File: src/rtl/ascon_pkg.sv
// rtl/ascon_pkg.sv - shared ASCON constants, FSM encoding and helpers
//
// Contents:
//   STATE_W / WORD_W  permutation state and word widths
//   fsm_state_t       finalization FSM encoding (IDLE, PERM, FIN)
//   round_const()     12-entry round-constant table, indexed by global round
//   ROT_*             linear-layer rotation amounts per word
//   rotr()            64-bit right rotation
package ascon_pkg;

  localparam int STATE_W = 320;
  localparam int WORD_W  = 64;

  typedef enum logic [1:0] {
    IDLE = 2'd0,
    PERM = 2'd1,
    FIN  = 2'd2
  } fsm_state_t;

  // Linear-layer rotation pairs, one pair per state word.
  localparam int ROT_X0_A = 19;
  localparam int ROT_X0_B = 28;
  localparam int ROT_X1_A = 61;
  localparam int ROT_X1_B = 39;
  localparam int ROT_X2_A = 1;
  localparam int ROT_X2_B = 6;
  localparam int ROT_X3_A = 10;
  localparam int ROT_X3_B = 17;
  localparam int ROT_X4_A = 7;
  localparam int ROT_X4_B = 41;

  // Round constants for p^12; indices past the table return 0 so an idle
  // chain (counter parked at 12) never reads out of range.
  function automatic logic [7:0] round_const(input logic [3:0] idx);
    case (idx)
      4'd0:    return 8'hf0;
      4'd1:    return 8'he1;
      4'd2:    return 8'hd2;
      4'd3:    return 8'hc3;
      4'd4:    return 8'hb4;
      4'd5:    return 8'ha5;
      4'd6:    return 8'h96;
      4'd7:    return 8'h87;
      4'd8:    return 8'h78;
      4'd9:    return 8'h69;
      4'd10:   return 8'h5a;
      4'd11:   return 8'h4b;
      default: return 8'h00;
    endcase
  endfunction

  function automatic logic [WORD_W-1:0] rotr(input logic [WORD_W-1:0] x, input int n);
    return (x >> n) | (x << (WORD_W - n));
  endfunction

endpackage

File: src/rtl/ascon_round.sv
// rtl/ascon_round.sv - one combinational ASCON permutation round
//
// Ports:
//   x0..x4  in   64  state words entering the round
//   rc      in   8   round constant, XORed into the low byte of x2
//   y0..y4  out  64  state words leaving the round
module ascon_round
  import ascon_pkg::*;
(
  input  logic [WORD_W-1:0] x0,
  input  logic [WORD_W-1:0] x1,
  input  logic [WORD_W-1:0] x2,
  input  logic [WORD_W-1:0] x3,
  input  logic [WORD_W-1:0] x4,
  input  logic [7:0]        rc,
  output logic [WORD_W-1:0] y0,
  output logic [WORD_W-1:0] y1,
  output logic [WORD_W-1:0] y2,
  output logic [WORD_W-1:0] y3,
  output logic [WORD_W-1:0] y4
);

  logic [WORD_W-1:0] c2;
  logic [WORD_W-1:0] s0, s1, s2, s3, s4;
  logic [WORD_W-1:0] u0, u1, u2, u3, u4;
  logic [WORD_W-1:0] v0, v1, v2, v3, v4;

  assign c2 = x2 ^ {{(WORD_W-8){1'b0}}, rc};

  // Bit-sliced S-box: input mixing, chi-like core, output mixing.
  // Every stage gets its own names so there is no in-place update.
  assign s0 = x0 ^ x4;
  assign s1 = x1;
  assign s2 = c2 ^ x1;
  assign s3 = x3;
  assign s4 = x4 ^ x3;

  assign u0 = s0 ^ (~s1 & s2);
  assign u1 = s1 ^ (~s2 & s3);
  assign u2 = s2 ^ (~s3 & s4);
  assign u3 = s3 ^ (~s4 & s0);
  assign u4 = s4 ^ (~s0 & s1);

  assign v0 = u0 ^ u4;
  assign v1 = u1 ^ u0;
  assign v2 = ~u2;
  assign v3 = u3 ^ u2;
  assign v4 = u4;

  assign y0 = v0 ^ rotr(v0, ROT_X0_A) ^ rotr(v0, ROT_X0_B);
  assign y1 = v1 ^ rotr(v1, ROT_X1_A) ^ rotr(v1, ROT_X1_B);
  assign y2 = v2 ^ rotr(v2, ROT_X2_A) ^ rotr(v2, ROT_X2_B);
  assign y3 = v3 ^ rotr(v3, ROT_X3_A) ^ rotr(v3, ROT_X3_B);
  assign y4 = v4 ^ rotr(v4, ROT_X4_A) ^ rotr(v4, ROT_X4_B);

endmodule

File: src/rtl/finalization.sv
// rtl/finalization.sv - iterative ASCON-128 finalization with tag generate/verify
//
// Ports:
//   clk, rst            clock (rising edge), synchronous active-high reset
//   start               one-cycle request, sampled only in IDLE
//   mode                0 = generate tag, 1 = generate and verify
//   s0..s4              64-bit input state words x0..x4
//   k0, k1              key, k0 = most significant half
//   tag_in0, tag_in1    received tag, tag_in0 = most significant half
//   busy                high from the cycle after acceptance through the done cycle
//   done                one-cycle pulse, tag outputs valid from here on
//   t0, t1              tag words, held until the next result
//   tag_ok              full-width tag match in mode 1, always 0 in mode 0
module finalization
  import ascon_pkg::*;
#(
  parameter int ROUNDS           = 12,
  parameter int ROUNDS_PER_CYCLE = 1
) (
  input  logic              clk,
  input  logic              rst,
  input  logic              start,
  input  logic              mode,
  input  logic [WORD_W-1:0] s0,
  input  logic [WORD_W-1:0] s1,
  input  logic [WORD_W-1:0] s2,
  input  logic [WORD_W-1:0] s3,
  input  logic [WORD_W-1:0] s4,
  input  logic [WORD_W-1:0] k0,
  input  logic [WORD_W-1:0] k1,
  input  logic [WORD_W-1:0] tag_in0,
  input  logic [WORD_W-1:0] tag_in1,
  output logic              busy,
  output logic              done,
  output logic [WORD_W-1:0] t0,
  output logic [WORD_W-1:0] t1,
  output logic              tag_ok
);

  fsm_state_t         state;
  logic [3:0]         cnt;
  logic [STATE_W-1:0] x_q;
  logic [WORD_W-1:0]  k0_q, k1_q, tin0_q, tin1_q;
  logic               mode_q;

  logic [WORD_W-1:0]  r0, r1, r2, r3, r4;

  // Unrolled round chain. Each stage owns its own wires so the chain is a
  // straight feed-forward path; stage j uses constant c[cnt + j].
  for (genvar j = 0; j < ROUNDS_PER_CYCLE; j++) begin : g_stage
    logic [WORD_W-1:0] a0, a1, a2, a3, a4;
    logic [WORD_W-1:0] y0, y1, y2, y3, y4;
    logic [7:0]        rc;

    if (j == 0) begin : g_first
      assign a0 = x_q[4*WORD_W +: WORD_W];
      assign a1 = x_q[3*WORD_W +: WORD_W];
      assign a2 = x_q[2*WORD_W +: WORD_W];
      assign a3 = x_q[1*WORD_W +: WORD_W];
      assign a4 = x_q[0*WORD_W +: WORD_W];
    end else begin : g_next
      assign a0 = g_stage[j-1].y0;
      assign a1 = g_stage[j-1].y1;
      assign a2 = g_stage[j-1].y2;
      assign a3 = g_stage[j-1].y3;
      assign a4 = g_stage[j-1].y4;
    end

    assign rc = round_const(cnt + 4'(j));

    ascon_round u_round (
      .x0 (a0),
      .x1 (a1),
      .x2 (a2),
      .x3 (a3),
      .x4 (a4),
      .rc (rc),
      .y0 (y0),
      .y1 (y1),
      .y2 (y2),
      .y3 (y3),
      .y4 (y4)
    );
  end

  assign r0 = g_stage[ROUNDS_PER_CYCLE-1].y0;
  assign r1 = g_stage[ROUNDS_PER_CYCLE-1].y1;
  assign r2 = g_stage[ROUNDS_PER_CYCLE-1].y2;
  assign r3 = g_stage[ROUNDS_PER_CYCLE-1].y3;
  assign r4 = g_stage[ROUNDS_PER_CYCLE-1].y4;

  // The tag is registered straight off the final chain output on the last
  // PERM edge, so done and the tag appear together while the FSM sits in FIN.
  always_ff @(posedge clk) begin
    if (rst) begin
      state  <= IDLE;
      busy   <= 1'b0;
      done   <= 1'b0;
      t0     <= '0;
      t1     <= '0;
      tag_ok <= 1'b0;
      cnt    <= '0;
      x_q    <= '0;
      k0_q   <= '0;
      k1_q   <= '0;
      tin0_q <= '0;
      tin1_q <= '0;
      mode_q <= 1'b0;
    end else begin
      case (state)
        IDLE: begin
          done <= 1'b0;
          if (start) begin
            x_q    <= {s0, s1 ^ k0, s2 ^ k1, s3, s4};
            k0_q   <= k0;
            k1_q   <= k1;
            tin0_q <= tag_in0;
            tin1_q <= tag_in1;
            mode_q <= mode;
            cnt    <= '0;
            busy   <= 1'b1;
            state  <= PERM;
          end
        end
        PERM: begin
          x_q <= {r0, r1, r2, r3, r4};
          cnt <= cnt + 4'(ROUNDS_PER_CYCLE);
          if (int'(cnt) + ROUNDS_PER_CYCLE >= ROUNDS) begin
            t0     <= r3 ^ k0_q;
            t1     <= r4 ^ k1_q;
            tag_ok <= mode_q && ({r3 ^ k0_q, r4 ^ k1_q} == {tin0_q, tin1_q});
            done   <= 1'b1;
            state  <= FIN;
          end
        end
        FIN: begin
          done  <= 1'b0;
          busy  <= 1'b0;
          state <= IDLE;
        end
        default: state <= IDLE;
      endcase
    end
  end

endmodule

File: config.mk
export PLATFORM = asap7
export DESIGN_NAME = finalization
export DESIGN_NICKNAME = d
export VERILOG_FILES = /design/src/rtl/ascon_pkg.sv /design/src/rtl/ascon_round.sv /design/src/rtl/finalization.sv
export SDC_FILE = /design/constraint.sdc
export NUM_CORES = 2
export LEC_CHECK = 0
export BUFFER_PORTS_ARGS = -buffer_cell BUFx2_ASAP7_75t_R
export CAP_MARGIN = 20
export CORE_UTILIZATION = 45
export CORNER = TC
export DETAILED_ROUTE_END_ITERATION = 8
export GPL_TIMING_DRIVEN = 0
export HOLD_SLACK_MARGIN = 6.0
export PLACE_DENSITY = 0.69
export SLEW_MARGIN = 20
export SYNTH_ARGS = -nofsm -noshare
export SYNTH_HDL_FRONTEND = slang
export SYNTH_SLANG_ARGS = --single-unit
File: constraint.sdc
# times in ps, capacitances in fF
create_clock -name clk -period 440 [get_ports clk]
set_input_delay 66 -clock clk [delete_from_list [all_inputs] [get_ports clk]]
set_output_delay 66 -clock clk [all_outputs]
set_load 2 [all_outputs]
# Word-level counts from Yosys, hierarchy flattened
# Memory sizes are Yosys's and may differ from the RTL's. A register that Yosys moved wholly into a read port is not among the register bits.
# Index checks and enable logic that the tools add are counted.
# classes
reduce_logical	12
eq_ne	5
order_cmp	1
addsub	2
bitwise	47
muxes	13
# ops
op	n
$xor A64 B64 Y64	25
$pmux W320 S2	1
$not A64 Y64	6
$and A64 B64 Y64	5
$mux W320	1
$eq A128 B128 Y1	1
$or A23 B64 Y64	1
$or A25 B64 Y64	1
$or A3 B64 Y64	1
$or A36 B64 Y64	1
$or A45 B64 Y64	1
$or A47 B64 Y64	1
$or A54 B64 Y64	1
$or A57 B64 Y64	1
$or A58 B64 Y64	1
$or A63 B64 Y64	1
$xor A64 B8 Y64	1
$mux W4	3
$reduce_and A2 Y1	6
$pmux W4 S2	1
$reduce_bool A2 Y1	3
$add A4 B1 Y5 const B	1
$ge A5 B4 Y1 const B	1
$add A4 B1 Y4 const B	1
other kinds (10)	14
# word_totals
inputBits	580
out_inout_bits	131
mem_count	1
mem_bits_ro	128
register_bits	714
# memory_table
memory	depth	word_bits	rd	rd_ports_with_merged_regs	write_ports	line_no	source
(name not given)	16	8	1	1	0	ascon_pkg.sv:35	case (idx)

# Longest topological paths before layout
# depth
ltp_word	11
depth_mapped	14

# Hierarchy
# A second synthesis with hierarchy kept.
# hier_totals
cells_unflattened	5894
hier_area_um2	783.952
# by_module_without_submodules
mod	cells_per_inst	seq_area_each_um2	area_each_um2	n_inst
finalization	3953	210.535	519.996	1
ascon_round	1941	0.000	263.956	1

# Least setup slack after synthesis
# OpenSTA, ideal clock, no wires.
# synth_path
path_type	flip-flop to flip-flop
startpoint	reg x_q[148]
endpoint	reg tag_ok
t_arrival_ps	471.9
setup_slack_ps	-49.7
setup_ps	17.8
path_buffers	0
path_stages_with_launch	13
synth_period_minus_slack_ps	489.7
cell_sequence	DFFHQNx1 XOR2x2 AND3x2 NOR2x2 XNOR2x2 OA33x2 AND5x1 AND5x1 AND5x1 AND4x1 AND5x1 AND4x1 OA21x2
# synth_between
elab_chain_len	10
elab_cells_between_ends	11
cone_classes	eq/ne (1); bitwise (9); reduce/logical (1)
# synth_rtl
element	line_no	source
start, declared	finalization.sv:42	logic [STATE_W-1:0] x_q;
start signal, assigned	finalization.sv:114	x_q <= {s0, s1 ^ k0, s2 ^ k1, s3, s4};
start signal, assigned	finalization.sv:126	x_q <= {r0, r1, r2, r3, r4};
$xor A64 B8 Y64 *	ascon_round.sv:28	assign c2 = x2 ^ {{(WORD_W-8){1'b0}}, rc};
$xor A64 B64 Y64 *	ascon_round.sv:34	assign s2 = c2 ^ x1;
$xor A64 B64 Y64 *	ascon_round.sv:40	assign u2 = s2 ^ (~s3 & s4);
$xor A64 B64 Y64 *	ascon_round.sv:47	assign v3 = u3 ^ u2;
$or A54 B64 Y64	ascon_pkg.sv:53	return (x >> n) | (x << (WORD_W - n));
$xor A64 B64 Y64	ascon_round.sv:53	assign y3 = v3 ^ rotr(v3, ROT_X3_A) ^ rotr(v3, ROT_X3_B);
$xor A64 B64 Y64 *	ascon_round.sv:53	
$xor A64 B64 Y64 *	finalization.sv:131	tag_ok <= mode_q && ({r3 ^ k0_q, r4 ^ k1_q} == {tin0_q, tin1_q});
$eq A128 B128 Y1 *	finalization.sv:131	
$logic_and A1 B1 Y1 *	finalization.sv:131	
end signal, assigned	finalization.sv:131	
end, declared	finalization.sv:37	output logic tag_ok
# Mark *: on every way between the ends. The rest lies on a longest branch, timed or not.
# A chain may end at the register's enable or synchronous reset.

# Final worst setup path
# layout_path
startpoint	reg x_q[86]
endpoint	reg tag_ok
# layout_between
elab_chain_len	11
elab_cells_between_ends	21
cone_classes	eq/ne (1); bitwise (19); reduce/logical (1)
# layout_rtl
element	line_no	source
$xor A64 B64 Y64	ascon_round.sv:36	assign s4 = x4 ^ x3;
$not A64 Y64	ascon_round.sv:41	assign u3 = s3 ^ (~s4 & s0);
$and A64 B64 Y64	ascon_round.sv:41	
$xor A64 B64 Y64	ascon_round.sv:41	
$xor A64 B64 Y64	ascon_round.sv:47	
$or A54 B64 Y64	ascon_pkg.sv:53	
$xor A64 B64 Y64 (2 in a row)	ascon_round.sv:53	
$xor A64 B64 Y64	finalization.sv:131	
$eq A128 B128 Y1 *	finalization.sv:131	
$logic_and A1 B1 Y1 *	finalization.sv:131	
# Marked as above.

==> results by group <==
Status
  • Run status: finished, violations left
  • Violated checks: setup timing

Cells and area
  • Fraction of final layout cells sized beyond drive strength 1: 58.6%
  • Relative area change from synthesis to final layout: 14.9%
  • Final design instance area without fill: 0.00100 mm²
  • Post-Layout Cell Count: 8167
  • Footprint of the multi-input gates: 612 µm²
  • Sequential Area: 211 µm²
  • Net count reported at finish: 8305
  • Commonest cells after routing, fill and taps aside: BUFx2_ASAP7_75t_R, XNOR2x2_ASAP7_75t_R, OA211x2_ASAP7_75t_R
  • Most common cell after layout, fill and taps aside: BUFx2_ASAP7_75t_R
  • Inserted Diodes: 0
  • Fill cells: 9523

Clocking
  • H-tree depth: 2
  • Max clock buf depth: 3
  • Sink Count: 722
  • TritonCTS clock tree: done
  • Skew-Pair Late Insertion Delay: 102 ps
  • TritonCTS buffer count: 44
  • CTS Root Cell: BUFx16f_ASAP7_75t_R
  • Clock slew at reported path FFs: 18 ps

Setup path
  • Startpoint type of the worst setup path: flip-flop
  • Origin of the critical flop-to-flop path: x_q[86]$_SDFFE_PP0P_
  • Worst endpoint data arrival time: 627 ps
  • Source of the critical timing path: x_q[86]$_SDFFE_PP0P_
  • Nature of the critical path endpoint: flip-flop
  • Total buffers and inverters traversed by the critical path: 1
  • Biggest cell delay along the critical path: 52 ps
  • Max stage delay cell, worst path: OR5x1_ASAP7_75t_R
  • Kind of critical path: reg -> reg
  • Dominant delay contributor by cell family on the critical path: simple AND/OR/NAND/NOR gates
  • Critical path peak fanout: 8
  • Cell Chain, Critical Path: BUFx2, XNOR2x2, AOI21x1, NOR2x2, AND4x1, AO211x2, OR3x1, OR5x1, OR4x1, OR4x1, NOR3x1, AND4x1, OA21x2
  • Worst path required time: 524 ps

Timing
  • Final Max Slew Viols: 0
  • Final setup violation count: 13
  • Final worst setup slack: -103 ps
  • Setup repair after global routing missed its margin: true
  • Hold slack final: 11.3 ps
  • Achievable Freq: 1840 MHz
  • Slew HR: 53.9%
  • Hold Violations, Final: 0
  • Final cycle utilization of the critical path: 123%
  • Minimum clock period: 543 ps
  • Final Skew: 13.7 ps
  • Worst-margin pin slew: 147 ps

Synth
  • Number of warnings printed during yosys synthesis: 1
  • Synth Cell Area: 872 µm²
  • Library cells used by synthesis: 47
  • Compound-cell area share of the yosys netlist: 24.8%
  • Post-synth top area share: 24.1%
  • Main area contributors after synthesis: DFFHQNx1_ASAP7_75t_R, XNOR2x2_ASAP7_75t_R, OA211x2_ASAP7_75t_R
  • Arithmetic-cell share of the synthesized area counting full adders, half adders and majority gates: 0%
  • Flip-flop cell with the highest count after synthesis: DFFHQNx1_ASAP7_75t_R
  • Sequential-to-total area share from yosys stat: 24.1%
  • Synthesized instance count: 6499
  • Parity-gate share of the synthesized area counting xor and xnor cells: 27.4%
  • Post-synthesis cell type with the largest combined area: DFFHQNx1_ASAP7_75t_R
  • Main combinational cell family by area after synthesis: XOR/XNOR gates
  • Synth Net Count: 7079
  • Post-Synthesis Mean Instance Area: 0.134 µm²
  • Share of flip-flops with an asynchronous set or reset after synthesis: 0%
  • Number of flip-flops and latches in the synthesized netlist: 722
  • Simple-gate share of the synthesized area: 17.8%

Routing
  • DRC Markers: 0
  • Mean number of vias per cell: 9.54
  • Count of nets left with antenna violations after detail routing: 0
  • First-iteration detailed-routing DRC count: 2079
  • Routed via count: 77900
  • Drt wl/cell: 5.13 µm
  • Detailed Routing Iterations Pass 1: 6
  • Routed wire length: 41.9 mm

GRT
  • GRT Total Usage: 22.6%
  • Total gr overflow: 0
  • Maximum number of pins on one net before global-route repair: 25
  • Wire length of the first global-routing pass: 52.2 mm
  • Number of global-route vias before repair: 62300

Die
  • I/O pin count: 711
  • Number of placement rows: 162
  • Y dimension of the die: 46.0 µm
  • Placeable core region: 0.00192 mm²
  • Initial core utilization: 45.3%
  • Die X-Extent: 46.0 µm
  • Die Footprint: 0.00212 mm²

Worst hold path
  • Hold crit path type: in -> reg
  • Startpoint of the lowest-slack hold path: k1[60]

Placed design
  • Post-detailed-placement cell area: 935 µm²
  • GPL Wtd Cong: 0.784
  • Buffers on Ports: 709
  • DP HPWL: 35.3 mm
  • Placed Cells incl. Taps: 7614

Run
  • Max Cap Viol: 0
-- kinds of logic (layout without fill, tap and decap cells) --
group           after synthesis  in the layout
simple gates               1683           1683
buf+inv                     870           2132
flops                       722            722
xor+xnor                   1485           1485
compound gates             1739           1739
-- cell type report --
| cell class | instances | share of cell area [%] |
|---|---|---|
| Buffer | 418 | 3.27 |
| Clock buffer | 60 | 2.17 |
| Clock inverter | 22 | 0.345 |
| Inverter | 452 | 1.98 |
| Multi-Input combinational cell | 4907 | 61.1 |
| Sequential cell | 722 | 21.1 |
| Tap cell | 406 | 1.18 |
| Timing Repair Buffer | 1180 | 8.90 |
-- Yosys cell counts (13+ instances only) --
master / number
AOI21x1_ASAP7_75t_R: 86
OR5x1_ASAP7_75t_R: 16
AOI211x1_ASAP7_75t_R: 268
AND3x1_ASAP7_75t_R: 144
AO221x1_ASAP7_75t_R: 61
XNOR2x1_ASAP7_75t_R: 18
AND4x1_ASAP7_75t_R: 56
AO21x1_ASAP7_75t_R: 319
NOR3x1_ASAP7_75t_R: 45
OAI22x1_ASAP7_75t_R: 13
OA211x2_ASAP7_75t_R: 731
AO211x2_ASAP7_75t_R: 29
OAI21x1_ASAP7_75t_R: 72
XOR2x2_ASAP7_75t_R: 359
AND2x2_ASAP7_75t_R: 283
NOR2x1_ASAP7_75t_R: 198
NAND3x1_ASAP7_75t_R: 21
OR2x2_ASAP7_75t_R: 158
BUFx3_ASAP7_75t_R: 22
DFFHQNx1_ASAP7_75t_R: 722
AOI22x1_ASAP7_75t_R: 15
NAND2x1_ASAP7_75t_R: 536
INVx1_ASAP7_75t_R: 452
OA21x2_ASAP7_75t_R: 78
BUFx2_ASAP7_75t_R: 383
XNOR2x2_ASAP7_75t_R: 1107
AO32x1_ASAP7_75t_R: 14
OR4x1_ASAP7_75t_R: 45
OR3x1_ASAP7_75t_R: 150
AND5x1_ASAP7_75t_R: 22
-- metrics by stage --
stage	setup slack (ps)	TNS [ps]	util, %
2_1_floorplan	-40.2	-40.2	-
3_3_place_gp	-138	-8577	48.7
3_5_place_dp	-140	-10061	48.7
4_1_cts	-83.1	-83.1	52.0
5_1_grt	-94.0	-94.0	52.1
6_report	-103	-122	52.1
-- registers in the layout, summed over array words and instances (netlist names), 8 cells and up --
name	cells
x_q	320
k0_q	64
k1_q	64
t0	64
t1	64
tin0_q	64
tin1_q	64
g_stage.rc	8
-- what timing repair did --
action / CTS / global route
setup buffers: 145 / 27
pin swaps: 105 / 17
gates resized for setup: 130 / 15
hold buffers: 299 / 0
endpoints found under the setup margin: 231 / 41
hold endpoints to repair: 267 / 0
-- path summary, 6_finish.rpt --
path	slack (ps)	cells past startpoint	to
worst max-delay path	-103	13	tag_ok$_SDFFE_PP0P_
worst min-delay path	11	2	k1_q[60]$_SDFFE_PP0P_
worst max register to register	-103	13	tag_ok$_SDFFE_PP0P_
worst min register to register	63	1	x_q[133]$_SDFFE_PP0P_
-- layer usage --
layer  vias up  routed length (µm)  track usage [%]  share of wire [%]
M2       41900               11600             43.3                 28
M6          24                 454             1.68                1.1
M7           -                 140            0.652               0.33
M3        9269               17200             39.8                 41
M5         199                3460             11.0                8.3
M4        1770                8980             17.2                 21
M1       24800                   -                -                  -
Power is not shown: default switching activity piles up to over one toggle a cycle in this logic, so the estimate is an artifact.
